--- src/rtl/pcsa_pkg.sv ---
//==============================================================================
// Module   : pcsa_pkg
// Purpose  : Shared sizing helpers for the pipelined carry-select adder.
// Revision : 1.0
//==============================================================================
`default_nettype none

package pcsa_pkg;

    localparam int C_DEF_WIDTH = 32;
    localparam int C_DEF_BLOCK = 8;

    // Number of slices, and therefore pipeline stages, for a given geometry.
    function automatic int nblk(input int width, input int block);
        return width / block;
    endfunction

endpackage

`default_nettype wire

--- src/rtl/pipelined_cs_adder_slice.sv ---
//==============================================================================
// Module   : cs_slice
// Purpose  : Combinational slice forming both carry-select candidate sums.
// Revision : 1.0
//==============================================================================
`default_nettype none

module cs_slice
    import pcsa_pkg::*;
#(
    parameter int BLOCK = C_DEF_BLOCK
) (
    input  logic [BLOCK-1:0] a,
    input  logic [BLOCK-1:0] b,
    output logic [BLOCK-1:0] s0,
    output logic             co0,
    output logic [BLOCK-1:0] s1,
    output logic             co1
);

    assign {co0, s0} = {1'b0, a} + {1'b0, b};
    assign {co1, s1} = {1'b0, a} + {1'b0, b} + (BLOCK+1)'(1);

endmodule

`default_nettype wire

--- src/rtl/pipelined_cs_adder.sv ---
//==============================================================================
// Module   : pipelined_cs_adder
// Purpose  : Pipelined carry-select adder/subtractor, one slice resolved per
//            stage, whole-pipe stall on output backpressure.
// Revision : 1.0
//==============================================================================
`default_nettype none

module pipelined_cs_adder
    import pcsa_pkg::*;
#(
    parameter int WIDTH = C_DEF_WIDTH,
    parameter int BLOCK = C_DEF_BLOCK
) (
    input  logic             clk,
    input  logic             areset,
    input  logic             in_valid,
    output logic             in_ready,
    input  logic [WIDTH-1:0] a,
    input  logic [WIDTH-1:0] b,
    input  logic             cin,
    input  logic             sub,
    output logic             out_valid,
    input  logic             out_ready,
    output logic [WIDTH-1:0] sum,
    output logic             cout,
    output logic             ovf
);

    localparam int NBLK = nblk(WIDTH, BLOCK);

    if ((BLOCK < 1) || (BLOCK > WIDTH) || ((WIDTH % BLOCK) != 0)) begin : g_bad_params
        $error("pipelined_cs_adder: WIDTH must be a positive multiple of BLOCK");
    end

    typedef struct packed {
        logic                       valid;
        logic [NBLK-1:0][BLOCK-1:0] s0;
        logic [NBLK-1:0][BLOCK-1:0] s1;
        logic [NBLK-1:0]            co0;
        logic [NBLK-1:0]            co1;
        logic [WIDTH-1:0]           sum;
        logic                       carry;
        logic                       a_msb;
        logic                       b_msb;
    } stage_t;

    stage_t                     r_st   [NBLK];
    stage_t                     w_next [NBLK];
    logic                       w_en;
    logic [WIDTH-1:0]           w_beff;
    logic                       w_c0;
    logic [NBLK-1:0][BLOCK-1:0] w_s0;
    logic [NBLK-1:0][BLOCK-1:0] w_s1;
    logic [NBLK-1:0]            w_co0;
    logic [NBLK-1:0]            w_co1;

    assign w_en     = !r_st[NBLK-1].valid || out_ready;
    assign in_ready = w_en && !areset;
    assign w_beff   = sub ? ~b : b;
    assign w_c0     = sub ? 1'b1 : cin;

    for (genvar k = 0; k < NBLK; k++) begin : g_slice
        cs_slice #(
            .BLOCK (BLOCK)
        ) u_slice (
            .a   (a[k*BLOCK +: BLOCK]),
            .b   (w_beff[k*BLOCK +: BLOCK]),
            .s0  (w_s0[k]),
            .co0 (w_co0[k]),
            .s1  (w_s1[k]),
            .co1 (w_co1[k])
        );
    end

    // Stage 0 captures every candidate and resolves slice 0; stage j resolves
    // slice j from the carry handed forward by stage j-1.
    always_comb begin
        for (int j = 0; j < NBLK; j++) begin
            w_next[j] = '0;
        end
        w_next[0].valid            = in_valid;
        w_next[0].s0               = w_s0;
        w_next[0].s1               = w_s1;
        w_next[0].co0              = w_co0;
        w_next[0].co1              = w_co1;
        w_next[0].sum[BLOCK-1:0]   = w_c0 ? w_s1[0] : w_s0[0];
        w_next[0].carry            = w_c0 ? w_co1[0] : w_co0[0];
        w_next[0].a_msb            = a[WIDTH-1];
        w_next[0].b_msb            = w_beff[WIDTH-1];
        for (int j = 1; j < NBLK; j++) begin
            w_next[j] = r_st[j-1];
            w_next[j].sum[j*BLOCK +: BLOCK] = r_st[j-1].carry ? r_st[j-1].s1[j]
                                                              : r_st[j-1].s0[j];
            w_next[j].carry = r_st[j-1].carry ? r_st[j-1].co1[j] : r_st[j-1].co0[j];
        end
    end

    always_ff @(posedge clk or posedge areset) begin
        if (areset) begin
            for (int j = 0; j < NBLK; j++) begin
                r_st[j] <= '0;
            end
        end else if (w_en) begin
            for (int j = 0; j < NBLK; j++) begin
                r_st[j] <= w_next[j];
            end
        end
    end

    assign out_valid = r_st[NBLK-1].valid;
    assign sum       = r_st[NBLK-1].sum;
    assign cout      = r_st[NBLK-1].carry;
    assign ovf       = (r_st[NBLK-1].a_msb == r_st[NBLK-1].b_msb)
                    && (r_st[NBLK-1].sum[WIDTH-1] != r_st[NBLK-1].a_msb);

endmodule

`default_nettype wire

--- config.mk ---
export PLATFORM = ihp-sg13g2
export DESIGN_NAME = pipelined_cs_adder
export DESIGN_NICKNAME = d
export VERILOG_FILES = /design/src/rtl/pcsa_pkg.sv /design/src/rtl/pipelined_cs_adder_slice.sv /design/src/rtl/pipelined_cs_adder.sv
export SDC_FILE = /design/constraint.sdc
export NUM_CORES = 1
export LEC_CHECK = 0
export ABC_AREA = 1
export BUFFER_PORTS_ARGS = -buffer_cell sg13g2_buf_2
export CAP_MARGIN = 20
export CORE_AREA = 18 18 248 194
export DETAILED_ROUTE_END_ITERATION = 16
export DIE_AREA = 0 0 266 212
export PLACE_DENSITY = 0.65
export REMOVE_ABC_BUFFERS = 1
export SYNTH_ARGS = -nofsm -noshare
export SYNTH_HDL_FRONTEND = slang
export SYNTH_SLANG_ARGS = --single-unit
--- constraint.sdc ---
create_clock -name clk -period 9.4 [get_ports clk]
set_clock_uncertainty 0.15 [all_clocks]
set_input_delay 1.88 -clock clk [delete_from_list [all_inputs] [get_ports clk]]
set_output_delay 1.88 -clock clk [all_outputs]
set_load 0.005 [all_outputs]
# Yosys cells after proc, flatten, opt, wreduce, memory -nomap -nowiden
# Index checks and enable logic that the tools add are counted.
# totals
output_inout_bits	36
in_bits	70
elab_cells	64
regBits	216
# op_classes
addsub	8
n_reduce_logical	5
mux	10
eq_ne	2
bitwise_logic	1
# op_table
op	count
adder 8 x 8 -> 9 bit	4
adder 9 x 1 -> 9 bit (second input constant)	4
two-way mux 32 bit	1
two-way mux 8 bit	4
inverter 32 bit	1
two-way mux 1 bit	5
logical AND 1 bit	2
logical NOT 1 bit	2
equality test 1 bit	1
logical OR 1 bit	1
!= test 1 bit	1

# Longest topological paths before layout
# Gate-level depths: netlist of the first run.
# depth
ltp_word	5
ltp_mapped	23
mapped_depth_nobuf	22

# Hierarchy
# A second synthesis of the first run with hierarchy kept.
# unflattened
hier_cells	1295
area_unflattened_um2	19855.0
# by_module_without_submodules
module	area_per_inst_um2	instances	cells_per_inst
pipelined_cs_adder	16908.4	1	971
cs_slice	736.6	4	81

# Worst setup path before layout of the first run
# Ideal clock, no wire load.
# synth_path
path_type	input port to output port
start	in out_ready
end	out in_ready
n_path_buf	3
slack_ns	4.948
cell_stages	5
t_required_ns	7.370
arrival_time_ns	2.422
cell_sequence	nor2b_1 buf_1 buf_1 buf_1 nor2_1
# synth_between
elab_chain_cells	2
# synth_rtl
element	line_no	rtl
start, declared	pipelined_cs_adder.sv:24	input logic out_ready,
logical OR 1 bit	pipelined_cs_adder.sv:58	assign w_en = !r_st[NBLK-1].valid || out_ready;
logical AND 1 bit	pipelined_cs_adder.sv:59	assign in_ready = w_en && !areset;
end, declared	pipelined_cs_adder.sv:18	output logic in_ready,
# Every way passes these cells.

# Worst setup path in the final report of the first run
# Same ends and word-level chain as after synthesis.

==> results of run 1 <==
==> metrics by stage <==
| stage | instances | utilization [%] | hold WS, ns |
|---|---|---|---|
| after global placement | 1161 | 46.9 | 0.127 |
| after global routing | 1195 | 50.4 | 0.135 |
| after CTS | 1195 | 50.4 | 0.131 |
| after detailed placement | 1161 | 46.9 | 0.124 |
| after floorplan | 953 | - | 0.113 |
| final | 1195 | 50.4 | 0.126 |
==> cells in the mapped netlist <==
cell      count
a21o_1        4
a21oi_1      74
a21oi_2       1
a221oi_1      1
a22oi_1      28
and2_1        4
and3_1        2
buf_1        73
buf_16        2
buf_2         2
buf_8         1
dfrbpq_1    204
inv_1       106
inv_2         3
inv_4         1
mux2_1       50
nand2_1     183
nand2_2      14
nand2b_1     12
nand2b_2      1
nand3_1      32
nand3b_1      3
nor2_1       49
nor2_2        8
nor2b_1       8
nor2b_2       2
nor3_1        1
o21ai_1      80
xnor2_1      28
xor2_1       54
==> cells by family after synthesis <==
family | Yosys count | synth area share, %
compound gates | 188 | 10.1
buf+inv | 188 | 7.19
flops | 204 | 56.5
mux | 50 | 5.13
simple gates | 319 | 14.4
xor+xnor | 82 | 6.73
==> cell type report <==
type | instances | area share, %
flip-flops and latches | 204 | 49.7
multi-input cells | 639 | 31.9
repair buffers | 208 | 8.45
clock buffers | 33 | 6.90
inverters | 110 | 3.03
clock inverters | 1 | 0.0541
==> state kept, by name, indices dropped and copies added, names as in the netlist <==
name / cells
r_st: 170
cout: 1
out_valid: 1
sum: 32
==> worst max-delay path: stages <==
cell and delay, ns:
buf_2 0.06, nor2b_1 0.38, nor2_1 0.10, buf_2 0.10
==> routing by layer <==
metal	vias to the layer above	global-route usage, %
Metal3	28	11.1
Metal1	3776	-
Metal5	-	0
Metal2	2952	14.8
Metal4	0	0
==> worst paths after layout <==
path / cells after the start / startpoint / slack [ns] / to
max: 4 / out_ready / 4.85 / in_ready
min: 1 / r_st[215]$_DFFE_PP0P_ / 0.13 / out_valid$_DFFE_PP0P_
max reg2reg: 9 / out_valid$_DFFE_PP0P_ / 7.02 / r_st[178]$_DFFE_PP0P_
min reg2reg: 1 / r_st[215]$_DFFE_PP0P_ / 0.13 / out_valid$_DFFE_PP0P_
max in group asynchronous: 8 / areset / 5.93 / r_st[181]$_DFFE_PP0P_
min in group asynchronous: 2 / areset / 1.79 / sum[10]$_DFFE_PP0P_
==> power by group through the flow <==
stage	registers, mW	clock network (mW)	logic (mW)
2_1_floorplan	1.86	0	0.595
3_3_place_gp	1.86	0	0.617
3_5_place_dp	1.87	0	0.627
4_1_cts	1.86	0.729	0.633
5_1_grt	1.89	0.758	0.712
6_report	1.85	0.717	0.620
==> results_tabular.tex, run 1 <==
\begin{tabular}{lr}
\hline
Metric & Value \\
\hline
\multicolumn{2}{l}{\textbf{Route}} \\
Metal3 Routed Length & approximately 13 mm \\
Metal4 Routed Length & approximately 160 um \\
Vias & roughly 6800 \\
1st-iter DRT viols & roughly 230 \\
Drt pass-1 iters & 4 \\
Detail Route Antenna Nets & 0 \\
Metal2 routed wirelength after detailed routing & between 10 and 15 mm \\
Post-detailed-route DRC marker count & 0 \\
Routed wire length & between 20 and 30 mm \\
Post-DR vias/cell & between 5 and 6 \\
Top Layer Used & Metal4 \\
Average detailed-routed wire length per instance & 23.2 um \\
\multicolumn{2}{l}{\textbf{Pwr}} \\
Part of the total power dissipated in combinational logic & about a fifth \\
Share of total power in the clock network & 22.5\% \\
Flop pwr share & 58.1\% \\
Static leakage & $\sim$1400 nW \\
Total power per unit cell area & roughly 160 mW/mm\^{}2 \\
Net Switching & about 0.69 mW \\
Int Power & approximately 2.5 mW \\
Switching fraction of total power & a little over a fifth \\
Total power & approximately 3.2 mW \\
Worst voltage drop across the vdd grid & between 0.002 and 0.0025 V \\
\multicolumn{2}{l}{\textbf{Floorplan}} \\
Core box area & 0.0399 mm\^{}2 \\
Effective utilization at floorplan & between 40\% and 50\% \\
I/O pin total & between 100 and 150 \\
Standard-cell rows & 46 \\
Die Area & between 0.05 and 0.06 mm\^{}2 \\
Height of the die & 212 um \\
Die Span X & 266 um \\
N\_taps & 0 \\
\multicolumn{2}{l}{\textbf{Clock network}} \\
H-tree depth & 2 \\
Clock sinks & slightly above 200 \\
Total clock buffers created by CTS & 31 \\
Post-CTS Setup Inserts & 0 \\
Number of hold buffers added after cts & 0 \\
CTS tree & done \\
Post-CTS sizing & 0 \\
Longest Clk Path Bufs & 3 \\
Latest clock arrival within the worst-skew pair & roughly 0.3 ns \\
Root Driver & buf\_8 \\
Clock transition at the registers of the reported paths & approximately 0.030 ns \\
\multicolumn{2}{l}{\textbf{Synth}} \\
Cell type with the highest aggregate area in the netlist & dfrbpq\_1 \\
Synthesis Warnings & 1 \\
Average instance area after synthesis & $\sim$17 um\^{}2 \\
Post-Syn Instances & between 1000 and 1500 \\
Area fraction of the dominant cell type after synthesis & roughly 57\% \\
Syn Std Cell Area & 0.0177 mm\^{}2 \\
Synthesis-stage register bit count & a little over 200 \\
Ranking of synthesized cells by area & dfrbpq\_1 57\%, nand2\_1 7.5\%, mux2\_1 5.1\% \\
Synth unique cells & 30 \\
Seq/Total Area, Yosys & between 50\% and 60\% \\
\multicolumn{2}{l}{\textbf{Finish}} \\
Total of fill cells in the finished design & between 2000 and 2500 \\
Cell area after layout & $\sim$0.020 mm\^{}2 \\
Antenna fix cells & 0 \\
Most frequent cells in the layout & 204 x dfrbpq\_1, 183 x nand2\_1, 106 x inv\_1 \\
Number of nets in the layout & around 1300 \\
Multi-input gate area & 0.00642 mm\^{}2 \\
Register cell area after layout & $\sim$0.010 mm\^{}2 \\
Most common library cell in the layout ignoring fill and taps & dfrbpq\_1 \\
Area growth from synthesis to layout & 13.8\% \\
Fraction of final layout cells sized beyond drive strength 1 & roughly 14\% \\
\multicolumn{2}{l}{\textbf{Timing}} \\
Final worst-path cycle share & 48.5\% \\
Total negative slack for setup checks & 0 ns \\
Final slew viol count & 0 \\
Number of max-fanout violations in the final report & 0 \\
Final setup fails & 0 \\
Final period demand of the worst path & approximately 4.6 ns \\
Relative slew slack & between 70\% and 80\% \\
Worst Max-Slew Pin Slew & roughly 0.51 ns \\
Setup repair after global routing missed its margin & false \\
Highest clock rate & between 0.2 and 0.25 GHz \\
Final worst slack & approximately 4.8 ns \\
Final number of hold-violating endpoints & 0 \\
\multicolumn{2}{l}{\textbf{GRT}} \\
Largest net degree at the start of global routing & 9 \\
GRT Util Overall & between 6 and 7\% \\
First-pass GRT wire length & around 44 mm \\
Number of global-route vias before repair & around 7200 \\
Grt total ovfl & 0 \\
Number of antenna violations at the first check in global routing & 0 \\
\multicolumn{2}{l}{\textbf{Min path}} \\
Class of the tightest hold or removal check & flip-flop to flip-flop \\
\multicolumn{2}{l}{\textbf{Placed design}} \\
Routability Congestion & a little over 0.5 \\
Worst slack after detailed placement & a little under 5 ns \\
Total placed instance area & around 0.019 mm\^{}2 \\
Detailed placer's ending HPWL & around 21 mm \\
IO Port Bufs & around 110 \\
\multicolumn{2}{l}{\textbf{Worst setup path}} \\
Type of origin of the critical path & input port \\
Required time at the endpoint of the critical path & 7.37 ns \\
Critical Path Sink Type & output port \\
Type of the setup path with the least slack & input port to output port \\
Arrival time at the worst endpoint & between 2 and 3 ns \\
Maximum net fanout on the critical path & 5 \\
\multicolumn{2}{l}{\textbf{Outcome}} \\
Run status & finished clean \\
\multicolumn{2}{l}{\textbf{Job}} \\
Max capacitance violation total & 0 \\
\hline
\end{tabular}
Power figures use the tool's default switching activity.
==> inputs of run 2 (changes only) <==
PLACE_DENSITY = 0.68   (was 0.65)
clock period = 4 ns   (was 9.4 ns; I/O delays follow)
==> results_tabular.tex, run 2 (synthesis results as in run 1) <==
\begin{tabular}{lr}
\hline
Metric & Value \\
\hline
\multicolumn{2}{l}{\textbf{Outcome}} \\
Run status & finished clean (unchanged) \\
\multicolumn{2}{l}{\textbf{Pwr}} \\
Share of total power in the clock network & 22.5\% (about the same) \\
Total power & 7.49 mW (was 3.19 mW) \\
Worst voltage drop across the vdd grid & 0.00561 V (was 0.00234 V) \\
Total power per unit cell area & 372 mW/mm\^{}2 (was 159 mW/mm\^{}2) \\
Net Switching & 1.62 mW (was 0.694 mW) \\
Flop pwr share & 58.1\% (about the same) \\
Switching fraction of total power & 21.6\% (was 21.8\%) \\
Static leakage & 1350 nW (was 1360 nW) \\
Part of the total power dissipated in combinational logic & 19.5\% (was 19.4\%) \\
Int Power & 5.87 mW (was 2.50 mW) \\
\multicolumn{2}{l}{\textbf{Finish}} \\
Most frequent cells in the layout & 204 x dfrbpq\_1, 183 x nand2\_1, 107 x buf\_2 (was 204 x dfrbpq\_1, 183 x nand2\_1, 106 x inv\_1) \\
Fraction of final layout cells sized beyond drive strength 1 & 14.5\% (was 14.1\%) \\
Flip-flop count of the largest register, all copies and words added & 170 (unchanged) \\
Final Core Density & 50.6\% (was 50.4\%) \\
Number of nets in the layout & 1266 (was 1264) \\
Cell area after layout & 0.0202 mm\^{}2 (was 0.0201 mm\^{}2) \\
Antenna fix cells & 0 (unchanged) \\
Area growth from synthesis to layout & 14.0\% (was 13.8\%) \\
Most flops, register & r\_st (unchanged) \\
Most common library cell in the layout ignoring fill and taps & dfrbpq\_1 (unchanged) \\
\multicolumn{2}{l}{\textbf{Worst setup path}} \\
Required time at the endpoint of the critical path & 4.03 ns (was 7.37 ns) \\
Critical Path Sink Type & flip-flop (was output port) \\
Crit path largest cell delay & 0.31 ns (was 0.38 ns) \\
Cells along the critical path & buf\_2 > buf\_1 > buf\_1 > xor2\_1 > xor2\_1 > nand2\_1 > nand2\_2 > nand2\_1 > nand2\_2 > nand2\_1 > nand2\_1 > xor2\_1 > nand2\_1 > nand2\_1 > nand2\_1 > nand2\_1 > nand2\_1 (was buf\_2 > nor2b\_1 > nor2\_1 > buf\_2) \\
Maximum net fanout on the critical path & 8 (was 5) \\
Type of origin of the critical path & input port (unchanged) \\
Type of the setup path with the least slack & input port to flip-flop (was input port to output port) \\
Arrival time at the worst endpoint & 2.68 ns (was 2.52 ns) \\
Slowest cell on the critical path & buf\_1 (was nor2b\_1) \\
Buffers plus inverters on the worst setup path & 3 (was 2) \\
Gate family responsible for the most delay along the worst path & buffers and inverters (was simple AND/OR/NAND/NOR gates) \\
Cell mode on critical path & nand2\_1 (was buf\_2) \\
\multicolumn{2}{l}{\textbf{Timing}} \\
Number of max-fanout violations in the final report & 0 (unchanged) \\
Final setup fails & 0 (unchanged) \\
Setup repair after global routing missed its margin & false (unchanged) \\
Relative slew slack & 83.5\% (was 79.7\%) \\
Final worst-path cycle share & roughly two thirds \\
Final number of hold-violating endpoints & 0 (unchanged) \\
Final slew viol count & 0 (unchanged) \\
Total negative slack for setup checks & 0 ns (unchanged) \\
Highest clock rate & roughly 0.38 GHz \\
Final period demand of the worst path & $\sim$2.6 ns \\
Worst Max-Slew Pin Slew & 0.414 ns (was 0.509 ns) \\
\multicolumn{2}{l}{\textbf{Floorplan}} \\
Height of the die & 212 um (unchanged) \\
Effective utilization at floorplan & 44.3\% (unchanged) \\
N\_taps & 0 (unchanged) \\
Die Span X & 266 um (unchanged) \\
Die Area & 0.0564 mm\^{}2 (unchanged) \\
Core box area & 0.0399 mm\^{}2 (unchanged) \\
Standard-cell rows & 46 (unchanged) \\
I/O pin total & 106 (unchanged) \\
\multicolumn{2}{l}{\textbf{Clock network}} \\
Longest Clk Path Bufs & 3 (unchanged) \\
Root Driver & buf\_8 (unchanged) \\
CTS tree & done (unchanged) \\
Clock transition at the registers of the reported paths & 0.03 ns (about the same) \\
Post-CTS sizing & 0 (unchanged) \\
Number of hold buffers added after cts & 0 (unchanged) \\
Post-CTS Setup Inserts & 0 (unchanged) \\
Clock sinks & 204 (unchanged) \\
Latest clock arrival within the worst-skew pair & 0.30 ns (about the same) \\
Total clock buffers created by CTS & 31 (unchanged) \\
H-tree depth & 2 (unchanged) \\
\multicolumn{2}{l}{\textbf{Route}} \\
Drt pass-1 iters & 4 (unchanged) \\
Post-detailed-route DRC marker count & 0 (unchanged) \\
Metal3 Routed Length & 12.0 mm (was 12.9 mm) \\
Metal2 routed wirelength after detailed routing & 14.8 mm (was 14.7 mm) \\
Vias & 6743 (was 6756) \\
Average detailed-routed wire length per instance & 22.5 um (was 23.2 um) \\
Detail Route Antenna Nets & 0 (unchanged) \\
Post-DR vias/cell & 5.63 (was 5.65) \\
Metal4 Routed Length & 209 um (was 158 um) \\
Top Layer Used & Metal5 (was Metal4) \\
1st-iter DRT viols & 167 (was 232) \\
Routed wire length & 27.0 mm (was 27.7 mm) \\
\multicolumn{2}{l}{\textbf{GRT}} \\
First-pass GRT wire length & 43.7 mm (was 44.0 mm) \\
Largest net degree at the start of global routing & 9 (unchanged) \\
Grt total ovfl & 0 (unchanged) \\
Number of global-route vias before repair & 7288 (was 7159) \\
Number of antenna violations at the first check in global routing & 0 (unchanged) \\
GRT Util Overall & 6.35\% (was 6.38\%) \\
\multicolumn{2}{l}{\textbf{Job}} \\
Max capacitance violation total & 0 (unchanged) \\
\multicolumn{2}{l}{\textbf{Placed design}} \\
Detailed placer's ending HPWL & 20.8 mm (was 21.2 mm) \\
IO Port Bufs & 105 (unchanged) \\
Routability Congestion & 0.498 (was 0.513) \\
Total placed instance area & 0.0188 mm\^{}2 (was 0.0187 mm\^{}2) \\
\multicolumn{2}{l}{\textbf{Min path}} \\
Class of the tightest hold or removal check & flip-flop to flip-flop (unchanged) \\
\hline
\end{tabular}
run 2: cell count changes in the layout (fill, tap and decap cells not counted):
cell   delta
buf_1     -2
buf_2     +2
buf_4     +1
buf_8     +1
run 2: routing by layer:
metal / GRT usage, % / vias up
Metal5: 0 / -
Metal4: 0 / 2
Metal3: 10.8 / 36
Metal2: 15.0 / 2917
Metal1: - / 3788
run 2: per-stage QoR:
stage | setup slack, ns | hold slack (ns) | instances
5_1_grt | 1.13 | 0.145 | 1197
4_1_cts | 1.32 | 0.132 | 1197
6_report | 1.35 | 0.135 | 1197
3_3_place_gp | 1.03 | 0.126 | 1163
2_1_floorplan | -6.57 | 0.113 | 953
3_5_place_dp | 0.995 | 0.129 | 1163
run 2: final timing paths:
path / startpoint / end / slack, ns / depth (start not counted)
worst max-delay path: sub / r_st[398]$_DFFE_PP0P_ / 1.35 / 17
worst min-delay path: r_st[121]$_DFFE_PP0P_ / r_st[121]$_DFFE_PP0P_ / 0.14 / 2
worst max register to register: out_valid$_DFFE_PP0P_ / sum[15]$_DFFE_PP0P_ / 2.06 / 7
worst min register to register: r_st[121]$_DFFE_PP0P_ / r_st[121]$_DFFE_PP0P_ / 0.14 / 2
max in group asynchronous: areset / r_st[365]$_DFFE_PP0P_ / 2.06 / 6
min in group asynchronous: areset / sum[11]$_DFFE_PP0P_ / 0.72 / 2
run 2: layout make-up:
type	count	area, um^2
Clock buffer	33	1390
Clock inverter	1	10.9
Fill cell	2283	19700
Inverter	110	610
Multi-Input combinational cell	639	6420
Sequential cell	204	9990
Timing Repair Buffer	210	1740
run 2: worst reg2reg max path, stage delays in order (launching register included):
cell and delay (ns):
dfrbpq_1 0.18, nor2b_1 0.36, buf_4 0.24, buf_1 0.14
buf_1 0.20, buf_1 0.19, buf_1 0.18, mux2_1 0.19
run 2: power by group through the flow:
| stage | registers (mW) | clock network, mW | logic [mW] |
|---|---|---|---|
| 4_1_cts | 4.36 | 1.71 | 1.48 |
| 3_5_place_dp | 4.38 | 0 | 1.47 |
| 3_3_place_gp | 4.37 | 0 | 1.45 |
| 5_1_grt | 4.42 | 1.78 | 1.68 |
| 2_1_floorplan | 4.36 | 0 | 1.40 |
| 6_report | 4.35 | 1.68 | 1.46 |
==> inputs of run 3 (changes only) <==
PLACE_DENSITY = 0.65   (was 0.68)
clock period = 2.52 ns   (was 4 ns; I/O delays follow)
==> results_tabular.tex, run 3 (synthesis results as in run 1) <==
\begin{tabular}{lr}
\hline
Metric & Value \\
\hline
\multicolumn{2}{l}{\textbf{Placed design}} \\
Total placed instance area & 0.0189 mm\^{}2 (was 0.0188 mm\^{}2) \\
IO Port Bufs & 105 (unchanged) \\
Inst Count DP & 1175 (was 1163) \\
Routability Congestion & 0.508 (was 0.498) \\
Worst slack after detailed placement & 0.0591 ns (was 0.995 ns) \\
Detailed placer's ending HPWL & 21.5 mm (was 20.8 mm) \\
\multicolumn{2}{l}{\textbf{Route}} \\
Vias & 6798 (was 6743) \\
1st-iter DRT viols & 206 (was 167) \\
Post-DR vias/cell & 5.62 (was 5.63) \\
Metal4 Routed Length & 149 um (was 209 um) \\
Drt pass-1 iters & 4 (unchanged) \\
Metal3 Routed Length & 12.8 mm (was 12.0 mm) \\
Metal2 routed wirelength after detailed routing & 14.4 mm (was 14.8 mm) \\
Routed wire length & 27.3 mm (was 27.0 mm) \\
Post-detailed-route DRC marker count & 0 (unchanged) \\
Average detailed-routed wire length per instance & 22.6 um (was 22.5 um) \\
Detail Route Antenna Nets & 0 (unchanged) \\
\multicolumn{2}{l}{\textbf{Pwr}} \\
Static leakage & 1350 nW (about the same) \\
Total power & 11.9 mW (was 7.49 mW) \\
Flop pwr share & 58.1\% (about the same) \\
Part of the total power dissipated in combinational logic & 19.5\% (about the same) \\
Total power per unit cell area & 587 mW/mm\^{}2 (was 372 mW/mm\^{}2) \\
Switching fraction of total power & 21.6\% (about the same) \\
Worst voltage drop across the vdd grid & 0.00738 V (was 0.00561 V) \\
Share of total power in the clock network & 22.4\% (was 22.5\%) \\
Int Power & 9.33 mW (was 5.87 mW) \\
Net Switching & 2.57 mW (was 1.62 mW) \\
\multicolumn{2}{l}{\textbf{Worst setup path}} \\
Type of the setup path with the least slack & input port to flip-flop (unchanged) \\
Maximum net fanout on the critical path & 6 (was 8) \\
Required time at the endpoint of the critical path & 2.55 ns (was 4.03 ns) \\
Type of origin of the critical path & input port (unchanged) \\
Arrival time at the worst endpoint & 2.15 ns (was 2.68 ns) \\
Critical Path Sink Type & flip-flop (unchanged) \\
\multicolumn{2}{l}{\textbf{Floorplan}} \\
N\_taps & 0 (unchanged) \\
I/O pin total & 106 (unchanged) \\
Die Area & 0.0564 mm\^{}2 (unchanged) \\
Effective utilization at floorplan & 44.3\% (unchanged) \\
Standard-cell rows & 46 (unchanged) \\
Height of the die & 212 um (unchanged) \\
Die Span X & 266 um (unchanged) \\
Core box area & 0.0399 mm\^{}2 (unchanged) \\
\multicolumn{2}{l}{\textbf{Finish}} \\
Total of fill cells in the finished design & 2237 (was 2283) \\
Fraction of final layout cells sized beyond drive strength 1 & 15.1\% (was 14.5\%) \\
Post-route insts no fill & 1209 (was 1197) \\
Final Core Density & 50.9\% (was 50.6\%) \\
Antenna fix cells & 0 (unchanged) \\
Most common library cell in the layout ignoring fill and taps & dfrbpq\_1 (unchanged) \\
Cell area after layout & 0.0203 mm\^{}2 (was 0.0202 mm\^{}2) \\
Number of nets in the layout & 1278 (was 1266) \\
Area growth from synthesis to layout & 14.7\% (was 14.0\%) \\
Most frequent cells in the layout & 204 x dfrbpq\_1, 183 x nand2\_1, 116 x buf\_2 (was 204 x dfrbpq\_1, 183 x nand2\_1, 107 x buf\_2) \\
Most flops, register & r\_st (unchanged) \\
Flip-flop count of the largest register, all copies and words added & 170 (unchanged) \\
\multicolumn{2}{l}{\textbf{Clock network}} \\
CTS tree & done (unchanged) \\
Longest Clk Path Bufs & 3 (unchanged) \\
Clock sinks & 204 (unchanged) \\
H-tree depth & 2 (unchanged) \\
Number of hold buffers added after cts & 0 (unchanged) \\
Post-CTS sizing & 0 (unchanged) \\
Root Driver & buf\_8 (unchanged) \\
Clock transition at the registers of the reported paths & 0.03 ns (about the same) \\
Total clock buffers created by CTS & 31 (unchanged) \\
Post-CTS Setup Inserts & 0 (unchanged) \\
Latest clock arrival within the worst-skew pair & 0.30 ns (about the same) \\
\multicolumn{2}{l}{\textbf{Timing}} \\
Final slew viol count & 0 (unchanged) \\
Number of max-fanout violations in the final report & 0 (unchanged) \\
Final number of hold-violating endpoints & 0 (unchanged) \\
Final worst-path cycle share & between 80\% and 90\% \\
Final setup fails & 0 (unchanged) \\
Relative slew slack & 90.6\% (was 83.5\%) \\
Highest clock rate & around 0.47 GHz \\
Final worst slack & 0.396 ns (was 1.35 ns) \\
Worst Max-Slew Pin Slew & 0.237 ns (was 0.414 ns) \\
Final period demand of the worst path & between 2 and 2.5 ns \\
Setup repair after global routing missed its margin & false (unchanged) \\
\multicolumn{2}{l}{\textbf{GRT}} \\
Number of antenna violations at the first check in global routing & 0 (unchanged) \\
GRT Util Overall & 6.40\% (was 6.35\%) \\
Largest net degree at the start of global routing & 9 (unchanged) \\
Number of global-route vias before repair & 7166 (was 7288) \\
First-pass GRT wire length & 43.8 mm (was 43.7 mm) \\
Grt total ovfl & 0 (unchanged) \\
\multicolumn{2}{l}{\textbf{Job}} \\
Max capacitance violation total & 0 (unchanged) \\
\multicolumn{2}{l}{\textbf{Min path}} \\
Class of the tightest hold or removal check & flip-flop to flip-flop (unchanged) \\
\multicolumn{2}{l}{\textbf{Outcome}} \\
Run status & finished clean (unchanged) \\
\hline
\end{tabular}
==> run 3: cell types whose count changed in the layout (fill, tap and decap cells not counted), sizes merged <==
cell and change:
buf +12
==> run 3: power by group through the flow <==
stage / registers (mW) / clock network, mW / logic (mW)
after global placement: 6.95 / 0 / 2.32
after global routing: 7.03 / 2.82 / 2.66
after floorplan: 6.89 / 0 / 2.14
final: 6.92 / 2.67 / 2.32
after CTS: 6.93 / 2.71 / 2.37
after detailed placement: 6.97 / 0 / 2.35
==> run 3: routing by layer <==
layer | vias up | track usage, % | share of wire, %
Metal3 | 18 | 11.3 | 47
Metal4 | 0 | 0 | 0.55
Metal1 | 3805 | - | -
Metal2 | 2975 | 14.6 | 53
Metal5 | - | 0 | 0
==> run 3: path summary, 6_finish.rpt <==
check                                      startpoint               endpoint  slack (ns)  cells after the start
worst min register to register  r_st[215]$_DFFE_PP0P_  out_valid$_DFFE_PP0P_        0.13                      1
worst min-delay path            r_st[215]$_DFFE_PP0P_  out_valid$_DFFE_PP0P_        0.13                      1
worst max register to register  out_valid$_DFFE_PP0P_  r_st[214]$_DFFE_PP0P_        0.97                      6
worst max-delay path                              sub  r_st[398]$_DFFE_PP0P_        0.40                     17
min in group asynchronous                      areset  r_st[408]$_DFFE_PP0P_        0.59                      3
max in group asynchronous                      areset    sum[20]$_DFFE_PP0P_        1.14                      5
==> run 3: final cells by class <==
cell class,count,area (um^2),area share [%]
Timing Repair Buffer,222,1870,9.22
Inverter,110,610,3.00
Clock inverter,1,10.9,0.0536
Multi-Input combinational cell,639,6420,31.6
Sequential cell,204,9990,49.2
Clock buffer,33,1390,6.84
==> run 3: per-stage QoR <==
stage / setup TNS (ns) / hold WS [ns]
after floorplan: -1419.96 / 0.113
after global placement: 0 / 0.128
after detailed placement: 0 / 0.127
after CTS: 0 / 0.134
after global routing: 0 / 0.148
final: 0 / 0.128
==> run 3: worst max-delay path, stage by stage <==
cell	delay (ns)
buf_2	0.07
buf_1	0.19
buf_1	0.24
xor2_1	0.19
xor2_1	0.17
nand2_1	0.09
nand2_2	0.04
nand2_1	0.06
nand2_2	0.04
nand2_1	0.05
nand2_1	0.06
xor2_1	0.15
nand2_1	0.09
nand2_1	0.07
nand2_1	0.07
nand2_1	0.04
nand2_1	0.04
